Note: the PDK is modified. The flow below ran on IHP SG13G2 with a modified .lib file, in which the cells' delays, pin capacitances and power were randomly rescaled. The results are therefore not those of the original IHP SG13G2. The other PDK files (.lef, .gds, wire RC) are unchanged.

<file path="src/rtl/axi_spi_cmd_bridge.sv">
// AXI4-Lite slave front end for the SPI shift engine: one command in flight.
// Optional engine-response timeout: define SPI_BRIDGE_TIMEOUT_EN.
//
// Ports:
//  ACLK, ARESET              clock, async active-high reset
//  AW*/W*/B*                 AXI4-Lite write address/data/response
//  AR*/R*                    AXI4-Lite read address/data
//  cmd_valid/ready/write/data  command to engine (valid/ready)
//  rsp_valid/rsp_data          one-cycle engine completion
module axi_spi_cmd_bridge #(
  parameter int ADDR_W      = 32,
  parameter int DATA_W      = 32,
  parameter int WR_SEL_BIT  = 24,
  parameter int RD_SEL_BIT  = 25,
  parameter int TIMEOUT_CYC = 1023
) (
  input  logic              ACLK,
  input  logic              ARESET,
  input  logic [ADDR_W-1:0] AWADDR,
  input  logic              AWVALID,
  output logic              AWREADY,
  input  logic [2:0]        AWPROT,
  input  logic [DATA_W-1:0] WDATA,
  input  logic [DATA_W/8-1:0] WSTRB,
  input  logic              WVALID,
  output logic              WREADY,
  output logic              BVALID,
  output logic [1:0]        BRESP,
  input  logic              BREADY,
  input  logic [ADDR_W-1:0] ARADDR,
  input  logic              ARVALID,
  output logic              ARREADY,
  input  logic [2:0]        ARPROT,
  output logic              RVALID,
  output logic [DATA_W-1:0] RDATA,
  output logic [1:0]        RRESP,
  input  logic              RREADY,
  output logic              cmd_valid,
  input  logic              cmd_ready,
  output logic              cmd_write,
  output logic [DATA_W-1:0] cmd_data,
  input  logic              rsp_valid,
  input  logic [DATA_W-1:0] rsp_data
);

  localparam logic [1:0] OKAY   = 2'b00;
  localparam logic [1:0] SLVERR = 2'b10;
  localparam logic [9:0] TO_LIM = 10'(TIMEOUT_CYC - 1);

  typedef enum logic [2:0] {
    IDLE, WR_ISSUE, WR_WAIT, WR_RESP,
    RD_ISSUE, RD_WAIT, RD_RESP
  } state_t;

  state_t state;

  logic              aw_full, w_full, ar_full;
  logic              aw_sel, ar_sel, w_strb_ok;
  logic [DATA_W-1:0] w_data;
  logic              idle, wr_done, rd_done;
  logic              unused_ok;

  assign idle    = (state == IDLE);
  // Reset is folded in so READY is low while ARESET is held.
  assign AWREADY = !ARESET && idle && !aw_full;
  assign WREADY  = !ARESET && idle && !w_full;
  assign ARREADY = !ARESET && idle && !ar_full;

  assign wr_done = (state == WR_RESP) && BREADY;
  assign rd_done = (state == RD_RESP) && RREADY;

  // Only the window-select bits and a strobe summary are kept.
  assign unused_ok = ^{AWADDR, ARADDR, AWPROT, ARPROT, TO_LIM};

  always_ff @(posedge ACLK or posedge ARESET) begin
    if (ARESET) begin
      aw_full   <= 1'b0;
      w_full    <= 1'b0;
      ar_full   <= 1'b0;
      aw_sel    <= 1'b0;
      ar_sel    <= 1'b0;
      w_strb_ok <= 1'b0;
      w_data    <= '0;
    end else begin
      if (AWVALID && AWREADY) begin
        aw_full <= 1'b1;
        aw_sel  <= AWADDR[WR_SEL_BIT];
      end else if (wr_done) begin
        aw_full <= 1'b0;
      end
      if (WVALID && WREADY) begin
        w_full    <= 1'b1;
        w_data    <= WDATA;
        w_strb_ok <= &WSTRB;
      end else if (wr_done) begin
        w_full <= 1'b0;
      end
      if (ARVALID && ARREADY) begin
        ar_full <= 1'b1;
        ar_sel  <= ARADDR[RD_SEL_BIT];
      end else if (rd_done) begin
        ar_full <= 1'b0;
      end
    end
  end

`ifdef SPI_BRIDGE_TIMEOUT_EN
  logic [9:0] to_cnt;
  logic       to_hit;
  assign to_hit = (to_cnt == TO_LIM);
`endif

  always_ff @(posedge ACLK or posedge ARESET) begin
    if (ARESET) begin
      state     <= IDLE;
      cmd_valid <= 1'b0;
      cmd_write <= 1'b0;
      cmd_data  <= '0;
      BVALID    <= 1'b0;
      BRESP     <= OKAY;
      RVALID    <= 1'b0;
      RRESP     <= OKAY;
      RDATA     <= '0;
`ifdef SPI_BRIDGE_TIMEOUT_EN
      to_cnt    <= '0;
`endif
    end else begin
      unique case (state)
        IDLE: begin
          // Writes win when both directions are buffered.
          if (aw_full && w_full) begin
            if (aw_sel && w_strb_ok) begin
              state     <= WR_ISSUE;
              cmd_valid <= 1'b1;
              cmd_write <= 1'b1;
              cmd_data  <= w_data;
            end else begin
              state  <= WR_RESP;
              BVALID <= 1'b1;
              BRESP  <= SLVERR;
            end
          end else if (ar_full) begin
            if (ar_sel) begin
              state     <= RD_ISSUE;
              cmd_valid <= 1'b1;
              cmd_write <= 1'b0;
              cmd_data  <= '0;
            end else begin
              state  <= RD_RESP;
              RVALID <= 1'b1;
              RRESP  <= SLVERR;
              RDATA  <= '0;
            end
          end
        end
        WR_ISSUE, RD_ISSUE: begin
          if (cmd_ready) begin
            cmd_valid <= 1'b0;
            state     <= (state == WR_ISSUE) ? WR_WAIT : RD_WAIT;
`ifdef SPI_BRIDGE_TIMEOUT_EN
            to_cnt    <= '0;
`endif
          end
        end
        WR_WAIT: begin
`ifdef SPI_BRIDGE_TIMEOUT_EN
          to_cnt <= to_cnt + 10'd1;
`endif
          if (rsp_valid) begin
            state  <= WR_RESP;
            BVALID <= 1'b1;
            BRESP  <= OKAY;
          end
`ifdef SPI_BRIDGE_TIMEOUT_EN
          else if (to_hit) begin
            state  <= WR_RESP;
            BVALID <= 1'b1;
            BRESP  <= SLVERR;
          end
`endif
        end
        RD_WAIT: begin
`ifdef SPI_BRIDGE_TIMEOUT_EN
          to_cnt <= to_cnt + 10'd1;
`endif
          if (rsp_valid) begin
            state  <= RD_RESP;
            RVALID <= 1'b1;
            RRESP  <= OKAY;
            RDATA  <= rsp_data;
          end
`ifdef SPI_BRIDGE_TIMEOUT_EN
          else if (to_hit) begin
            state  <= RD_RESP;
            RVALID <= 1'b1;
            RRESP  <= SLVERR;
            RDATA  <= '0;
          end
`endif
        end
        WR_RESP: begin
          if (BREADY) begin
            BVALID <= 1'b0;
            state  <= IDLE;
          end
        end
        RD_RESP: begin
          if (RREADY) begin
            RVALID <= 1'b0;
            state  <= IDLE;
          end
        end
        default: state <= IDLE;
      endcase
    end
  end

endmodule

</file>
<file path="config.mk">
export PLATFORM = ihp-sg13g2
export DESIGN_NAME = axi_spi_cmd_bridge
export DESIGN_NICKNAME = d
export VERILOG_FILES = /design/src/rtl/axi_spi_cmd_bridge.sv
export SDC_FILE = /design/constraint.sdc
export NUM_CORES = 1
export LEC_CHECK = 0
export ABC_CLOCK_PERIOD_IN_PS = 5900
export BUFFER_PORTS_ARGS = -buffer_cell sg13g2_buf_2
export CAP_MARGIN = 20
export CORE_ASPECT_RATIO = 1.4
export CORE_MARGIN = 20
export CORE_UTILIZATION = 52
export DETAILED_ROUTE_END_ITERATION = 10
export LIB_FILES = /design/modified/sg13g2_stdcell_typ_1p20V_25C.lib
export PLACE_DENSITY = 0.84
export SYNTH_ARGS = -nofsm -noshare
export SYNTH_HDL_FRONTEND = slang
export SYNTH_SLANG_ARGS = --single-unit
</file>
<file path="constraint.sdc">
create_clock -name ACLK -period 5.9 [get_ports ACLK]
set_input_delay 1.18 -clock ACLK [delete_from_list [all_inputs] [get_ports ACLK]]
set_output_delay 1.18 -clock ACLK [all_outputs]
set_load 0.02 [all_outputs]
</file>
<file path="ihp-sg13g2_excerpts/config.mk">
# Some lines of ihp-sg13g2/config.mk
# A value set with ?= is a default, which the design's own settings replace.
export DONT_USE_CELLS += \
sg13g2_lgcp_1 \
sg13g2_sighold \
sg13g2_slgcp_1 \
sg13g2_dfrbp_2
export IO_PLACER_V ?= Metal2
export IO_PLACER_H ?= Metal3
export MIN_ROUTING_LAYER    ?= Metal2
export MAX_ROUTING_LAYER    ?= Metal5
</file>
<file path="ihp-sg13g2_excerpts/tech.lef">
# Some lines of ihp-sg13g2/lef/sg13g2_tech.lef
LAYER Metal2
  TYPE ROUTING ;
  DIRECTION VERTICAL ;
  PITCH 0.48 ;
  WIDTH 0.20 ;
END Metal2
LAYER Metal3
  TYPE ROUTING ;
  DIRECTION HORIZONTAL ;
  PITCH 0.42 ;
  WIDTH 0.20 ;
END Metal3
LAYER Metal4
  TYPE ROUTING ;
  DIRECTION VERTICAL ;
  PITCH 0.48 ;
  WIDTH 0.20 ;
END Metal4
LAYER Metal5
  TYPE ROUTING ;
  DIRECTION HORIZONTAL ;
  PITCH 0.42 ;
  WIDTH 0.20 ;
END Metal5
# Some lines of ihp-sg13g2/lef/sg13g2_stdcell.lef
SITE CoreSite
  CLASS CORE ;
  SIZE 0.48 BY 3.78 ;
END CoreSite
</file>
<file path="ihp-sg13g2_excerpts/setRC.tcl">
# Some lines of ihp-sg13g2/setRC.tcl
# kohm/um and pF/um, for estimates until the routed wires are extracted.
set_layer_rc -layer Metal2 -resistance 2.53519E-03 -capacitance 1.69121E-04
set_layer_rc -layer Metal3 -resistance 1.54329E-03 -capacitance 1.82832E-04
set_layer_rc -layer Metal4 -resistance 6.31424E-04 -capacitance 1.66454E-04
set_layer_rc -layer Metal5 -resistance 6.84051E-04 -capacitance 8.57431E-05
set_wire_rc -signal -resistance 2.07259E-03 -capacitance 1.73072E-04
set_wire_rc -clock -resistance 2.48603E-03 -capacitance 1.44812E-04
</file>
<file path="ihp-sg13g2_excerpts/modified/cells.lib">
/* modified .lib (not the original values) */
/* Excerpt of the modified library that the flow read. It holds, for a selection of cell families,
   the type with the most instances after synthesis of the first run. Some cells of the worst setup
   path after layout of the first run are included. Some of that path's arcs have their delay table,
   with only the index points near the path's slews and loads. Further tables are examples, with
   their first few index points only. Everything else is left out. */
/* /design/modified/sg13g2_stdcell_typ_1p20V_25C.lib (modified) */
library (sg13g2_stdcell_typ_1p20V_25C) {
  delay_model : table_lookup;
  capacitive_load_unit (1,pf);
  leakage_power_unit : "1pW";
  time_unit : "1ns";
  voltage_unit : "1V";
  input_threshold_pct_fall : 50;
  input_threshold_pct_rise : 50;
  nom_voltage : 1.2;
  output_threshold_pct_fall : 50;
  output_threshold_pct_rise : 50;
  slew_lower_threshold_pct_fall : 20;
  slew_lower_threshold_pct_rise : 20;
  slew_upper_threshold_pct_fall : 80;
  slew_upper_threshold_pct_rise : 80;
  power_lut_template (POWER_7x7ds1) {
    variable_1 : input_transition_time;
    variable_2 : total_output_net_capacitance;
  }
  lu_table_template (TIMING_DELAY_7x7ds1) {
    variable_1 : input_net_transition;
    variable_2 : total_output_net_capacitance;
  }
  power_lut_template (passive_POWER_7x1ds1) {
    variable_1 : input_transition_time;
  }
  cell (sg13g2_a21oi_1) {
    area : 9.072;
    cell_leakage_power : 117.911;
    pin (Y) {
      direction : "output";
      function : "!((A1*A2)+B1)";
      max_capacitance : 0.3;
      timing () {
        related_pin : "A1";
        timing_sense : negative_unate;
        timing_type : combinational;
        cell_rise (TIMING_DELAY_7x7ds1) {
          index_1 ("0.0186, 0.0966");
          index_2 ("0.001, 0.0234, 0.039");
          values ( \
            "0.0370591, 0.141175, 0.212301", \
            "0.0573918, 0.166818, 0.238279" \
          );
        }
      }
    }
    pin (A1) {
      direction : "input";
      capacitance : 0.00301392;
      rise_capacitance : 0.00298592;
      fall_capacitance : 0.00304192;
    }
    pin (A2) {
      direction : "input";
      capacitance : 0.00304949;
      rise_capacitance : 0.00309582;
      fall_capacitance : 0.00300316;
    }
    pin (B1) {
      direction : "input";
      capacitance : 0.00287829;
      rise_capacitance : 0.0029488;
      fall_capacitance : 0.00280779;
    }
  }
  cell (sg13g2_and2_1) {
    area : 9.072;
    cell_leakage_power : 154.123;
    pin (X) {
      direction : "output";
      function : "(A*B)";
      max_capacitance : 0.3;
      timing () {
        related_pin : "A";
        timing_sense : positive_unate;
        timing_type : combinational;
        cell_rise (TIMING_DELAY_7x7ds1) {
          index_1 ("0.0186, 0.0966, 0.174");
          index_2 ("0.001, 0.0234, 0.039");
          values ( \
            "0.0404415, 0.0824, 0.109059", \
            "0.0600772, 0.102629, 0.129242", \
            "0.0729627, 0.116019, 0.142769" \
          );
        }
      }
    }
    pin (A) {
      direction : "input";
      capacitance : 0.00292394;
      rise_capacitance : 0.00292603;
      fall_capacitance : 0.00292185;
    }
    pin (B) {
      direction : "input";
      capacitance : 0.00291654;
      rise_capacitance : 0.00297792;
      fall_capacitance : 0.00285515;
    }
  }
  cell (sg13g2_buf_1) {
    area : 7.2576;
    cell_leakage_power : 145.618;
    pin (X) {
      direction : "output";
      function : "A";
      max_capacitance : 0.3;
    }
    pin (A) {
      direction : "input";
      capacitance : 0.00194652;
      rise_capacitance : 0.00197175;
      fall_capacitance : 0.00192128;
    }
  }
  cell (sg13g2_buf_2) {
    area : 9.072;
    pin (X) {
      direction : "output";
      function : "A";
      max_capacitance : 0.6;
      timing () {
        related_pin : "A";
        timing_sense : positive_unate;
        timing_type : combinational;
        cell_rise (TIMING_DELAY_7x7ds1) {
          index_1 ("0.0186, 0.0966, 0.174");
          index_2 ("0.001, 0.0468");
          values ( \
            "0.0364444, 0.0820313", \
            "0.0607805, 0.10707", \
            "0.0765265, 0.123779" \
          );
        }
        cell_fall (TIMING_DELAY_7x7ds1) {
          index_1 ("0.0186, 0.0966");
          index_2 ("0.001, 0.0468, 0.078");
          values ( \
            "0.039681, 0.0796692, 0.102509", \
            "0.0632637, 0.104097, 0.126992" \
          );
        }
      }
    }
    pin (A) {
      direction : "input";
      capacitance : 0.00225256;
      rise_capacitance : 0.00229018;
      fall_capacitance : 0.00221495;
    }
  }
  cell (sg13g2_dfrbpq_1) {
    area : 48.9888;
    cell_leakage_power : 857.667;
    pin (Q) {
      direction : "output";
      function : "IQ";
      max_capacitance : 0.3;
      timing () {
        related_pin : "CLK";
        timing_sense : non_unate;
        timing_type : rising_edge;
        cell_rise (TIMING_DELAY_7x7ds1) {
          index_1 ("0.0186, 0.0966");
          index_2 ("0.001, 0.0234");
          values ( \
            "0.107855, 0.152874", \
            "0.133779, 0.179194" \
          );
        }
      }
    }
    pin (CLK) {
      direction : "input";
      capacitance : 0.00210496;
      rise_capacitance : 0.00225671;
      fall_capacitance : 0.00192791;
      internal_power () {
        rise_power (passive_POWER_7x1ds1) {
          index_1 ("0.0186, 0.0966, 0.174");
          values ( \
            "0.0149132, 0.0143917, 0.0144273" \
          );
        }
      }
    }
    pin (D) {
      direction : "input";
      capacitance : 0.00107891;
      rise_capacitance : 0.00107124;
      fall_capacitance : 0.00108659;
    }
    pin (RESET_B) {
      direction : "input";
      capacitance : 0.00386586;
      rise_capacitance : 0.00387341;
      fall_capacitance : 0.00385957;
    }
    ff (IQ,IQN) {
      clear : "RESET_B'";
      clocked_on : "CLK";
      next_state : "D";
    }
  }
  cell (sg13g2_inv_1) {
    area : 5.4432;
    cell_leakage_power : 64.8933;
    pin (Y) {
      direction : "output";
      function : "!(A)";
      max_capacitance : 0.3;
      timing () {
        related_pin : "A";
        timing_sense : negative_unate;
        timing_type : combinational;
        cell_rise (TIMING_DELAY_7x7ds1) {
          index_1 ("0.0186, 0.0966");
          index_2 ("0.001, 0.0234");
          values ( \
            "0.0166574, 0.0687665", \
            "0.0322651, 0.103177" \
          );
        }
      }
    }
    pin (A) {
      direction : "input";
      capacitance : 0.00240866;
      rise_capacitance : 0.00245213;
      fall_capacitance : 0.0023652;
    }
  }
  cell (sg13g2_mux2_1) {
    area : 18.144;
    cell_leakage_power : 199.535;
    pin (X) {
      direction : "output";
      function : "(!S*A0)+(S*A1)";
      max_capacitance : 0.3;
      timing () {
        related_pin : "A0";
        timing_sense : positive_unate;
        timing_type : combinational;
        cell_rise (TIMING_DELAY_7x7ds1) {
          index_1 ("0.0186, 0.0966");
          index_2 ("0.001, 0.0234");
          values ( \
            "0.0614324, 0.116346", \
            "0.0890472, 0.144219" \
          );
        }
      }
    }
    pin (A0) {
      direction : "input";
      capacitance : 0.00283616;
      rise_capacitance : 0.00287947;
      fall_capacitance : 0.00279284;
    }
    pin (A1) {
      direction : "input";
      capacitance : 0.0029423;
      rise_capacitance : 0.00298544;
      fall_capacitance : 0.00289917;
    }
    pin (S) {
      direction : "input";
      capacitance : 0.00515132;
      rise_capacitance : 0.00519852;
      fall_capacitance : 0.00510411;
    }
  }
  cell (sg13g2_nand2_1) {
    area : 7.2576;
    cell_leakage_power : 125.931;
    pin (Y) {
      direction : "output";
      function : "!(A*B)";
      max_capacitance : 0.3;
      timing () {
        related_pin : "A";
        timing_sense : negative_unate;
        timing_type : combinational;
        cell_rise (TIMING_DELAY_7x7ds1) {
          index_1 ("0.0186, 0.0966, 0.174");
          index_2 ("0.001, 0.0234, 0.039");
          values ( \
            "0.0190831, 0.0729627, 0.109281", \
            "0.0367127, 0.108791, 0.146404", \
            "0.0455106, 0.137179, 0.179285" \
          );
        }
      }
      internal_power () {
        related_pin : "B";
        rise_power (POWER_7x7ds1) {
          index_1 ("0.0186, 0.0966");
          index_2 ("0.001, 0.0234");
          values ( \
            "0.00230178, 0.00247588", \
            "0.00212177, 0.00231524" \
          );
        }
      }
    }
    pin (A) {
      direction : "input";
      capacitance : 0.00245304;
      rise_capacitance : 0.00248849;
      fall_capacitance : 0.00241759;
    }
    pin (B) {
      direction : "input";
      capacitance : 0.0025314;
      rise_capacitance : 0.00263163;
      fall_capacitance : 0.00243117;
    }
  }
  cell (sg13g2_nor3_2) {
    area : 16.3296;
    cell_leakage_power : 256.28;
    pin (Y) {
      direction : "output";
      function : "!(A+B+C)";
      max_capacitance : 0.6;
      timing () {
        related_pin : "A";
        timing_sense : negative_unate;
        timing_type : combinational;
        cell_rise (TIMING_DELAY_7x7ds1) {
          index_1 ("0.0186, 0.0966, 0.174");
          index_2 ("0.001, 0.0468, 0.078");
          values ( \
            "0.041194, 0.161963, 0.242979", \
            "0.0559853, 0.178104, 0.259414", \
            "0.0647672, 0.190929, 0.272262" \
          );
        }
      }
    }
    pin (A) {
      direction : "input";
      capacitance : 0.00524132;
      rise_capacitance : 0.00518146;
      fall_capacitance : 0.00530118;
    }
    pin (B) {
      direction : "input";
      capacitance : 0.00523414;
      rise_capacitance : 0.00523264;
      fall_capacitance : 0.00523563;
    }
    pin (C) {
      direction : "input";
      capacitance : 0.00507038;
      rise_capacitance : 0.00522627;
      fall_capacitance : 0.00491449;
    }
  }
  cell (sg13g2_o21ai_1) {
    area : 9.072;
    cell_leakage_power : 187.427;
    pin (Y) {
      direction : "output";
      function : "!((A1+A2)*B1)";
      max_capacitance : 0.3;
      timing () {
        related_pin : "A1";
        timing_sense : negative_unate;
        timing_type : combinational;
        cell_rise (TIMING_DELAY_7x7ds1) {
          index_1 ("0.0186, 0.0966");
          index_2 ("0.001, 0.0234, 0.039");
          values ( \
            "0.0588205, 0.196792, 0.291266", \
            "0.0839065, 0.225308, 0.320031" \
          );
        }
      }
      internal_power () {
        related_pin : "B1";
        rise_power (POWER_7x7ds1) {
          index_1 ("0.0186, 0.0966");
          index_2 ("0.001, 0.0234");
          values ( \
            "0.00170888, 0.00222709", \
            "0.00155412, 0.00198893" \
          );
        }
      }
    }
    pin (A1) {
      direction : "input";
      capacitance : 0.00310183;
      rise_capacitance : 0.00318705;
      fall_capacitance : 0.00301661;
    }
    pin (A2) {
      direction : "input";
      capacitance : 0.00307335;
      rise_capacitance : 0.00324534;
      fall_capacitance : 0.00290137;
    }
    pin (B1) {
      direction : "input";
      capacitance : 0.00295286;
      rise_capacitance : 0.00303565;
      fall_capacitance : 0.00287007;
    }
  }
  cell (sg13g2_or3_1) {
    area : 12.7008;
    cell_leakage_power : 159.719;
    pin (X) {
      direction : "output";
      function : "(A+B+C)";
      max_capacitance : 0.3;
      timing () {
        related_pin : "A";
        timing_sense : positive_unate;
        timing_type : combinational;
        cell_rise (TIMING_DELAY_7x7ds1) {
          index_1 ("0.0186, 0.0966");
          index_2 ("0.001, 0.0234");
          values ( \
            "0.0600375, 0.122943", \
            "0.0980611, 0.161334" \
          );
        }
      }
    }
    pin (A) {
      direction : "input";
      capacitance : 0.00293148;
      rise_capacitance : 0.00294344;
      fall_capacitance : 0.00291954;
    }
    pin (B) {
      direction : "input";
      capacitance : 0.00285622;
      rise_capacitance : 0.00289775;
      fall_capacitance : 0.00281469;
    }
    pin (C) {
      direction : "input";
      capacitance : 0.00271548;
      rise_capacitance : 0.00282431;
      fall_capacitance : 0.00260666;
    }
  }
  cell (sg13g2_tielo) {
    area : 7.2576;
    cell_leakage_power : 47.4354;
    pin (L_LO) {
      direction : "output";
      function : "0";
    }
  }
}
</file>
(results with the modified .lib)
## Word level (Yosys, flattened, before mapping)

Index checks and enable logic that the tools add are counted.

| word-level totals | value |
|---|---|
| logic and storage cells | 123 |
| register bits after elaboration | 113 |
| bits of input ports | 147 |
| output and inout bits | 75 |

| operators by class | value |
|---|---|
| reductions and logical operators | 35 |
| eq/ne operators | 20 |
| mux-type cells | 52 |

Operator list:

| cell | number |
|---|---|
| $mux W32 | 8 |
| $pmux W32 S2 | 1 |
| $mux W3 | 8 |
| $mux W1 | 21 |
| $ne A2 B2 Y1 const B | 9 |
| $pmux W3 S6 | 1 |
| $mux W2 | 8 |
| $reduce_bool A2 Y1 | 8 |
| $reduce_and A5 Y1 | 3 |
| $reduce_and A4 Y1 | 3 |
| $reduce_and A6 Y1 | 2 |
| $logic_and A1 B1 Y1 | 11 |
| $eq A3 B3 Y1 const B | 3 |
| $ne A3 B2 Y1 const B | 3 |
| $pmux W2 S2 | 2 |
| $eq A3 B2 Y1 const B | 2 |
| $pmux W1 S3 | 2 |
| $reduce_bool A3 Y1 | 2 |
| $logic_not A1 Y1 | 4 |
| $ne A2 B1 Y1 const B | 2 |
| $eq A3 B1 Y1 const B | 1 |
| $logic_not A3 Y1 | 1 |
| $pmux W1 S2 | 1 |
| $reduce_or A2 Y1 | 1 |

## Longest topological paths before layout

Gate-level depths: netlist of the first run.

| logic depth | value |
|---|---|
| word-level depth | 5 |
| depth in mapped cells | 7 |
| depth with buffers taken out | 4 |

## Least setup slack after synthesis of the first run

No wires, ideal clock.

| timing | value |
|---|---|
| kind | input to register |
| start point | input port ARESET |
| end point | register w_data[0] |
| buffers on the path | 2 |
| cell stages on the path | 5 |
| arrival | 2.639 ns |
| library setup time | 0.080 ns |
| slack | 3.182 ns |
| required time | 5.820 ns |
| path through | inv_1 -> nand4_1 -> buf_4 -> buf_8 -> mux2_1 |

| on the way | value |
|---|---|
| longest elaborated chain between the ends | 4 |

Ends and longest elaborated chain:

| element | line | source |
|---|---|---|
| start, declared | 18 | `input logic ARESET,` |
| $logic_not A1 Y1 (no line) | n/a |  |
| $logic_and A1 B1 Y1 (2 in series) | 66 | `assign WREADY = !ARESET && idle && !w_full;` |
| $logic_and A1 B1 Y1 | 91 | `if (WVALID && WREADY) begin` |
| end signal, assigned | 83 | `w_data <= '0;` |
| end signal, assigned | 93 | `w_data <= WDATA;` |
| end, declared | 59 | `logic [DATA_W-1:0] w_data;` |

No other way between the ends.
A chain may end at the register's enable or synchronous reset.

## Worst setup path in the final report of the first run

| timing | value |
|---|---|
| start point | input port ARESET |
| end point | output port AWREADY |

| on the way | value |
|---|---|
| longest elaborated chain between the ends | 3 |

Ends and longest elaborated chain:

| element | line | source |
|---|---|---|
| $logic_not A1 Y1 (no line) | n/a |  |
| $logic_and A1 B1 Y1 (2 in series) | 65 | `assign AWREADY = !ARESET && idle && !aw_full;` |
| end, declared | 21 | `output logic AWREADY,` |

No other way between the ends.

## The excerpt's cells in the synthesized netlist of the first run

Instances and area:

| library cell | number | total area (um^2) |
|---|---|---|
| dfrbpq_1 | 111 | 5437.8 |
| nand2_1 | 109 | 791.1 |
| o21ai_1 | 80 | 725.8 |
| inv_1 | 42 | 228.6 |
| mux2_1 | 34 | 616.9 |
| buf_1 | 17 | 123.4 |
| a21oi_1 | 9 | 81.6 |
| buf_2 | 6 | 54.4 |
| nor3_2 | 3 | 49.0 |
| and2_1 | 3 | 27.2 |
| or3_1 | 1 | 12.7 |
| tielo | 1 | 7.3 |
| other types (15) | 29 | 361.0 |
| all cells | 445 | 8516.7 |

## Worst setup path after layout of the first run, arc by arc

With extracted wires. A load is pins plus wire; the timer also models wire resistance, so a delay can differ from the table's value at that load.

| start of the path | value |
|---|---|
| kind | input to output |
| input arrival | 1.1800 ns |

Arc by arc:

| library cell | pins | transitions | wire delay to the input (ns) | input slew (ns) | output load (pF) | arc delay (ns) | output arrival (ns) |
|---|---|---|---|---|---|---|---|
| buf_2 | A -> X | fall -> fall | 0.0000 | 0.0001 | 0.0183 | 0.0490 | 1.2291 |
| nor3_2 | A -> Y | fall -> rise | 0.0001 | 0.0256 | 0.0105 | 0.0675 | 1.2967 |
| buf_2 | A -> X | rise -> rise | 0.0001 | 0.0629 | 0.0229 | 0.0721 | 1.3689 |

| end of the path | value |
|---|---|
| arrival | 1.3692 ns |
| required time | 4.7200 ns |
| slack | 3.3508 ns |

(results with the modified .lib)
==> qor.csv, run 1 <==
metric;value;unit
violations;fanout limit;
drt-metal2-wl;10600;um
synth.area.mux_share;0.07243;
ctsResizeCount;0;
cp_common_cell;buf_2;
rrSetupSlack;4890;ps
dr_wl_metal3;6700;um
diodes;0;
regArea;5438;um^2
total_leakage_power;418.1;nW
cts_num_sinks;111;
synth_comb_area_leader;simple AND/OR/NAND/NOR gates;
ys_warn_count;1;
layout_commonest_cell;buf_2;
grt_pass1_vias;3818;
crit_path_cell_trace;buf_2, nor3_2, buf_2;
rsz0062_at_grt;no;
cap_viol_max_count;0;
yosysSeqAreaShare;0.6385;
holdWs;198.3;ps
hold_viol_final;0;
drt_wl_total;17750;um
final_core_util;0.6743;
hold_path_class;reg -> reg;
dieArea;28360;um^2
fin_crit;2549;ps
cts-root-buf;buf_8;
syn_inst;445;
htreeDepth;4;
syn_to_final_growth;26.05;%
fanout_violations;1;
start_util;0.5349;
path_max_fanout;4;
fin_setup_tns;0;ps
clk_path_buf_depth;2;
detail-route-antenna-nets;0;
grt_pass1_wl;26780;um
slew_viol_final;0;
endpoint_kind;output port;
tap_cells;0;
final_cell_mix;152 x buf_2, 111 x dfrbpq_1, 109 x nand2_1, 80 x o21ai_1, 51 x buf_1;
clock_skew;4.259;ps
dpl.hpwl;14170;um
arrival;1370;ps
gp_congestion;0.5580;
clk_latency;170;ps
wl_per_cell;27.82;um
io_buffers;151;
cts_buffers;17;
synth_seq_cells;111;
dr_wl_metal4;452;um
drcViolationCount;0;
nNetsFinal;786;
cts_tree;built;
cpMaxStageDelayCell;nor3_2;
worstMarginPinSlew;342.4;ps
ir_drop;4.299;mV
coreArea;15920;um^2
syn_area_per_cell;19.14;um^2
antenna_found_initial;0;
vias;3753;
synth_simple_gate_area_frac;0.1270;
drive_gt1_frac;0.2727;
grt.total_usage;0.08543;
place_ws;3349;ps
critPathRequiredTime;4720;ps
cp-start-kind;input pin;
critical_path_class;in -> out;
place_area;9977;um^2
slew_headroom;0.8635;
synth_xor_area_frac;0;
rows;39;
multiInputGateArea;2556;um^2
num-fill-cells;736;
initialDrtViolationCount;233;
max_stage_delay;70;ps
ys_types;27;
avgViaCountPerCell;5.882;
gr-total-overflow;0;
dr.pass1.iters;4;
synth-compound-area-share;0.1008;
final_area;10740;um^2
status;complete, but fails checks;
fp.dieW;148.2;um
clock.fmax;392.3;MHz
grt_max_degree;17;
pin_count;222;
finalCritPeriodShare;0.4321;
holdBufCountCts;0;
die_y;191.4;um
clk_pin_slew;20;ps
synthesis.area;8517;um^2
setup_violations;0;
cts_setup_buffers;0;
p_per_area;276.7;nW/um^2
worst_slack;3351;ps
[area by class of cell]
class / count / area share
sequential: 111 / 0.5065
multi-input combinational: 263 / 0.2381
inverter: 42 / 0.02129
timing repair buffer: 202 / 0.1621
clock buffer: 18 / 0.07064
tie: 2 / 0.001352
[cells in the mapped netlist, drive strengths merged]
cell type / instances / area (um^2)
a21oi: 9 / 81.65
a221oi: 2 / 29.03
a22oi: 2 / 21.70
and2: 3 / 27.22
and4: 2 / 29.03
buf: 28 / 286.7
dfrbpq: 111 / 5438
inv: 42 / 228.6
mux2: 34 / 616.9
nand2: 110 / 802.0
nand2b: 1 / 9.072
nand3: 2 / 18.14
nand3b: 1 / 12.70
nand4: 4 / 43.55
nor2: 4 / 32.66
nor2b: 1 / 9.072
nor3: 6 / 76.20
o21ai: 80 / 725.8
or2: 1 / 9.072
or3: 1 / 12.70
tielo: 1 / 7.258
[routing by layer]
metal,part of all wire,vias to the layer above,global-route usage
Metal1,-,1934,-
Metal2,0.60,1729,0.2456
Metal3,0.38,90,0.1125
Metal4,0.025,0,0
Metal5,0,-,0
[final timing paths]
kind	start	end	cells after the start
worst max register to register	state[1]$_DFFE_PP0P_	RDATA[19]$_DFFE_PP0P_	6
max in group asynchronous	ARESET	RDATA[7]$_DFFE_PP0P_	7
worst max-delay path	ARESET	AWREADY	3
worst min register to register	w_data[15]$_DFFE_PP0P_	cmd_data[15]$_DFFE_PP0P_	2
min in group asynchronous	ARESET	aw_full$_DFFE_PP0P_	2
worst min-delay path	w_data[15]$_DFFE_PP0P_	cmd_data[15]$_DFFE_PP0P_	2
[registers in the layout, indices dropped and copies added (netlist names)]
register / flops
BVALID: 1
cmd_write: 1
ar_sel: 1
ar_full: 1
state: 3
RVALID: 1
cmd_valid: 1
BRESP: 1
w_full: 1
RRESP: 1
aw_sel: 1
cmd_data: 32
w_data: 32
w_strb_ok: 1
RDATA: 32
aw_full: 1
[kinds of logic after synthesis]
| group | Yosys count |
|---|---|
| AO/OA/AOI/OAI | 93 |
| buffers and inverters | 70 |
| other | 1 |
| multiplexers | 34 |
| AND/OR/NAND/NOR | 136 |
| flip-flops | 111 |
[metrics by stage]
stage               std cells  total power (W)
floorplan                 446         0.002118
global placement          620         0.002242
detailed placement        620         0.002267
CTS                       638         0.002982
global route              638         0.003052
finish                    638         0.002970
[power by group]
group / switching, W / total (W) / internal [W]
Sequential: 0.0000733 / 0.00183 / 0.00176
Clock: 0.000174 / 0.000709 / 0.000535
Combinational: 0.000191 / 0.000427 / 0.000236
Total: 0.000438 / 0.00297 / 0.00253
[critical path, delay by kind of cell]
| family | cells | cell delay [ps] |
|---|---|---|
| simple gates | 1 | 70 |
| buf+inv | 2 | 120 |
(Power assumes the default switching activity.)
==> inputs of run 2 (changes only) <==
- ABC_CLOCK_PERIOD_IN_PS: 5900 -> 2500
- CORE_UTILIZATION: 52 -> 49
- PLACE_DENSITY: 0.84 -> 0.79
- clock period: 5.9 -> 2.5 ns (I/O delays scaled with it)
(results with the modified .lib)
==> qor.csv, run 2 (synthesis gave the netlist of run 1 again) <==
metric;value;unit;change
vias;3705;;-1.3%
total_leakage_power;458.8;nW;+9.7%
drt-metal2-wl;10050;um;-5.2%
rows;40;;+2.6%
dieArea;29680;um^2;+4.6%
grt_pass1_wl;26420;um;-1.3%
grt_max_degree;17;;unchanged
cp.depth;6;;+3
clk_pin_slew;20;ps;about the same
initialDrtViolationCount;142;;-39%
hold_path_class;reg -> reg;;
clk_latency;160;ps;about the same
p_per_area;651.3;nW/um^2;+140%
pin_count;222;;unchanged
worst_slack;1175;ps;-2176 ps
clock.fmax;754.6;MHz;
gr-total-overflow;0;;unchanged
arrival;1410;ps;+40 ps
multiInputGateArea;2556;um^2;unchanged
wl_per_cell;26.84;um;-3.5%
place_ws;998.1;ps;-2351 ps
final_cell_mix;152 x buf_2, 111 x dfrbpq_1, 109 x nand2_1, 80 x o21ai_1, 52 x buf_1;;
avgViaCountPerCell;5.798;;-1.4%
grt.total_usage;0.07902;;-0.006413
drive_gt1_frac;0.2723;;-0.0004268
fin_crit;1325;ps;
fin_setup_tns;0;ps;unchanged
critPathRequiredTime;2580;ps;-2140 ps
cts_buffers;17;;unchanged
dr_wl_metal3;6787;um;+1.3%
setup_violations;0;;unchanged
rsz0062_at_grt;no;;
hold_viol_final;0;;unchanged
rr_worst_depth;6;;unchanged
layout_commonest_cell;buf_2;;
coreArea;16770;um^2;+5.3%
fanout_violations;1;;unchanged
cpMaxStageDelayCell;nand4_1;;
violations;fanout limit;;
max_stage_delay;340;ps;+270 ps
dr.pass1.iters;4;;unchanged
slew_headroom;0.8536;;-0.009819
antenna_found_initial;0;;unchanged
reg.largest.list;RDATA: 32 flops, cmd_data: 32 flops, w_data: 32 flops;;
status;complete, but fails checks;;
htreeDepth;4;;unchanged
worstMarginPinSlew;367.0;ps;+24.62 ps
syn_to_final_growth;26.14;%;about the same
detail-route-antenna-nets;0;;unchanged
cts-root-buf;buf_8;;
ir_drop;5.343;mV;+24%
critical_path_class;in -> reg;;
fp.dieW;151.4;um;+2.2%
cp.buffers_inverters;4;;+2
grt_pass1_vias;3851;;+0.86%
start_util;0.5080;;-0.02692
drcViolationCount;0;;unchanged
cap_viol_max_count;0;;unchanged
regArea;5438;um^2;unchanged
cts_num_sinks;111;;unchanged
clock_skew;3.134;ps;-1.125 ps
cp-start-kind;input pin;;
drt_wl_total;17150;um;-3.4%
slew_viol_final;0;;unchanged
cts_setup_buffers;0;;unchanged
endpoint_kind;flop;;
dr_wl_metal4;318;um;-30%
io_buffers;151;;unchanged
path_max_fanout;8;;+4
num-fill-cells;825;;+12%
die_y;196.0;um;+2.4%
cp_top_family;buffers and inverters;;
nNetsFinal;787;;+0.13%
dpl.hpwl;13900;um;-1.9%
clk_path_buf_depth;2;;unchanged
ctsResizeCount;0;;unchanged
cp_common_cell;buf_1;;
crit_path_cell_trace;buf_2, inv_1, nand4_1, buf_1, buf_1, mux2_1;;
gp_congestion;0.5693;;+2.0%
holdBufCountCts;0;;unchanged
cts_tree;built;;
tap_cells;0;;unchanged
finalCritPeriodShare;0.5301;;
diodes;0;;unchanged
hold_depth;2;;unchanged
-- run 2: cell types whose count changed in the layout (fill, tap and decap cells not counted), sizes merged --
cell  delta
buf      +1
-- run 2: cell type report --
type,count,area share
Clock buffer,18,0.07060
Inverter,42,0.02128
Multi-Input combinational cell,263,0.2380
Sequential cell,111,0.5062
Tie cell,2,0.001351
Timing Repair Buffer,203,0.1626
-- run 2: report_power, final --
part	switching (W)	internal [W]
sequential	0.000161	0.00416
clock	0.000404	0.00126
combinational	0.000454	0.000559
total	0.00102	0.00598
-- run 2: stage by stage --
step	hold slack [ps]	power, W	instance area, um^2	cells	utilization
6_report	195.5	0.006996	10740	639	0.6408
2_1_floorplan	184.8	0.004998	8524	446	-
5_1_grt	208.3	0.007200	10740	639	0.6408
3_3_place_gp	188.9	0.005296	9985	621	0.5956
4_1_cts	192.3	0.007028	10740	639	0.6408
3_5_place_dp	194.8	0.005347	9985	621	0.5956
-- run 2: worst paths after layout --
kind	from	end	slack [ps]
worst max-delay path	ARESET	w_data[19]$_DFFE_PP0P_	1170
worst min-delay path	w_data[7]$_DFFE_PP0P_	cmd_data[7]$_DFFE_PP0P_	200
worst max register to register	state[0]$_DFFE_PP0P_	w_data[19]$_DFFE_PP0P_	1340
worst min register to register	w_data[7]$_DFFE_PP0P_	cmd_data[7]$_DFFE_PP0P_	200
max in group asynchronous	ARESET	cmd_data[0]$_DFFE_PP0P_	1370
min in group asynchronous	ARESET	RDATA[29]$_DFFE_PP0P_	600
-- run 2: worst min-delay path, stage by stage, from the launching register on --
cell and delay, ps:
dfrbpq_1 120, nand2_1 30, o21ai_1 30
-- run 2: routing by layer --
| layer | track usage | vias to the layer above | share of wire |
|---|---|---|---|
| Metal2 | 0.2168 | 1726 | 0.59 |
| Metal5 | 0 | - | 0 |
| Metal4 | 0.001232 | 0 | 0.019 |
| Metal1 | - | 1931 | - |
| Metal3 | 0.1115 | 48 | 0.40 |
==> inputs of run 3 (changes only) <==
- ABC_CLOCK_PERIOD_IN_PS: 2500 -> 1300
- clock period: 2.5 -> 1.3 ns (I/O delays scaled with it)
(results with the modified .lib)
==> qor.csv, run 3 (synthesis gave the netlist of run 1 again) <==
metric;value;unit;change
status;complete, but fails checks;;
violations;fanout limit;;
pin_count;222;;unchanged
critical_path_class;reg -> reg;;
nNetsFinal;788;;+0.13%
crit_path_cell_trace;buf_1, nand2_1, nor3_1, buf_1, buf_1, nand2_1, o21ai_1;;
dr.pass1.iters;4;;unchanged
cts_buffers;17;;unchanged
reg.largest.list;RDATA: 32 flops, cmd_data: 32 flops, w_data: 32 flops;;
die_y;196.0;um;unchanged
max_stage_delay;230;ps;-110 ps
final_core_util;0.6413;;about the same
dpl.hpwl;13890;um;about the same
cts-root-buf;buf_8;;
fin_crit;949.4;ps;
hold_viol_final;0;;unchanged
finalCritPeriodShare;0.7303;;
clock_skew;5.014;ps;+1.881 ps
antenna_found_initial;0;;unchanged
grt.total_usage;0.08045;;+0.001430
ctsResizeCount;0;;unchanged
multiInputGateArea;2556;um^2;unchanged
cpMaxStageDelayCell;nor3_1;;
critPathRequiredTime;1370;ps;-1210 ps
drt_wl_total;17270;um;+0.71%
cap_viol_max_count;0;;unchanged
grt_pass1_wl;26770;um;+1.3%
clk_latency;170;ps;about the same
vias;3612;;-2.5%
drive_gt1_frac;0.2734;;+0.001137
layout_commonest_cell;buf_2;;
clk_path_buf_depth;2;;unchanged
holdBufCountCts;0;;unchanged
cts_setup_buffers;0;;unchanged
start_util;0.5080;;unchanged
gr-total-overflow;0;;unchanged
clock.fmax;1053;MHz;
setup_violations;0;;unchanged
detail-route-antenna-nets;0;;unchanged
initialDrtViolationCount;231;;+63%
wl_per_cell;26.99;um;+0.55%
fanout_violations;1;;unchanged
cp_common_cell;buf_1;;
cts_num_sinks;111;;unchanged
slew_headroom;0.8827;;+0.02908
num-fill-cells;787;;-4.6%
clk_pin_slew;20;ps;about the same
regArea;5438;um^2;unchanged
slew_viol_final;0;;unchanged
htreeDepth;4;;unchanged
path_max_fanout;8;;unchanged
fp.dieW;151.4;um;unchanged
fin_setup_tns;0;ps;unchanged
arrival;1020;ps;-390 ps
worstMarginPinSlew;294.1;ps;-72.92 ps
coreArea;16770;um^2;unchanged
rows;40;;unchanged
rsz0062_at_grt;no;;
total_leakage_power;465.2;nW;+1.4%
endpoint_kind;flop;;
hold_path_class;reg -> reg;;
io_buffers;151;;unchanged
avgViaCountPerCell;5.644;;-2.7%
diodes;0;;unchanged
drcViolationCount;0;;unchanged
cts_tree;built;;
cp-start-kind;flop;;
ir_drop;15.58;mV;+190%
final_cell_mix;152 x buf_2, 111 x dfrbpq_1, 109 x nand2_1, 80 x o21ai_1, 53 x buf_1;;
p_per_area;1251;nW/um^2;+92%
grt_pass1_vias;3821;;-0.78%
tap_cells;0;;unchanged
syn_to_final_growth;26.25;%;about the same
grt_max_degree;17;;unchanged
dieArea;29680;um^2;unchanged
gp_congestion;0.5669;;-0.42%
run 3: cell types whose count changed in the layout (fill, tap and decap cells not counted), sizes merged:
| cell | delta |
|---|---|
| buf | +1 |
run 3: critical path, delay by kind of cell (launching register included):
kind                   cells  cell delay [ps]
and+or+nand+nor            3              360
DFF                        1              130
buffers and inverters      3              310
AOI/OAI and AO/OA          1               40
run 3: final timing paths:
| path | start | end | slack [ps] | cells after the start |
|---|---|---|---|---|
| setup / recovery | state[0]$_DFFE_PP0P_ | RDATA[19]$_DFFE_PP0P_ | 350 | 7 |
| hold / removal | w_data[13]$_DFFE_PP0P_ | cmd_data[13]$_DFFE_PP0P_ | 190 | 2 |
| setup reg to reg | state[0]$_DFFE_PP0P_ | RDATA[19]$_DFFE_PP0P_ | 350 | 7 |
| hold reg to reg | w_data[13]$_DFFE_PP0P_ | cmd_data[13]$_DFFE_PP0P_ | 190 | 2 |
| max in group asynchronous | ARESET | RDATA[20]$_DFFE_PP0P_ | 540 | 6 |
| min in group asynchronous | ARESET | aw_sel$_DFFE_PP0P_ | 260 | 2 |
run 3: final cells by class:
cell class              instances  share of cell area
clock buffers                  18             0.07054
multi-input cells             263              0.2378
repair buffers                204              0.1632
tie cells                       2            0.001350
flip-flops and latches        111              0.5057
inverters                      42             0.02143
run 3: per-stage QoR:
step           cells  worst slack [ps]  power [W]  hold WS [ps]  instance area [um^2]
4_1_cts          640             318.4    0.01352         194.2                 10750
2_1_floorplan    446             54.43   0.009599         184.8                  8526
5_1_grt          640             221.8    0.01386         201.9                 10750
3_3_place_gp     622             324.5    0.01019         188.4                  9994
6_report         640             350.6    0.01345         193.1                 10750
3_5_place_dp     622             277.7    0.01028         191.7                  9994
run 3: power breakdown:
part / switching [W] / internal [W]
logic: 0.000857 / 0.00107
clock network: 0.000775 / 0.00243
registers: 0.000321 / 0.00799
run 3: per-layer routing:
metal | part of all wire | track usage | wire, um
Metal3 | 0.39 | 0.1094 | 6717
Metal2 | 0.60 | 0.2267 | 10350
Metal5 | 0 | 0 | 0
Metal4 | 0.012 | 0.0007699 | 205
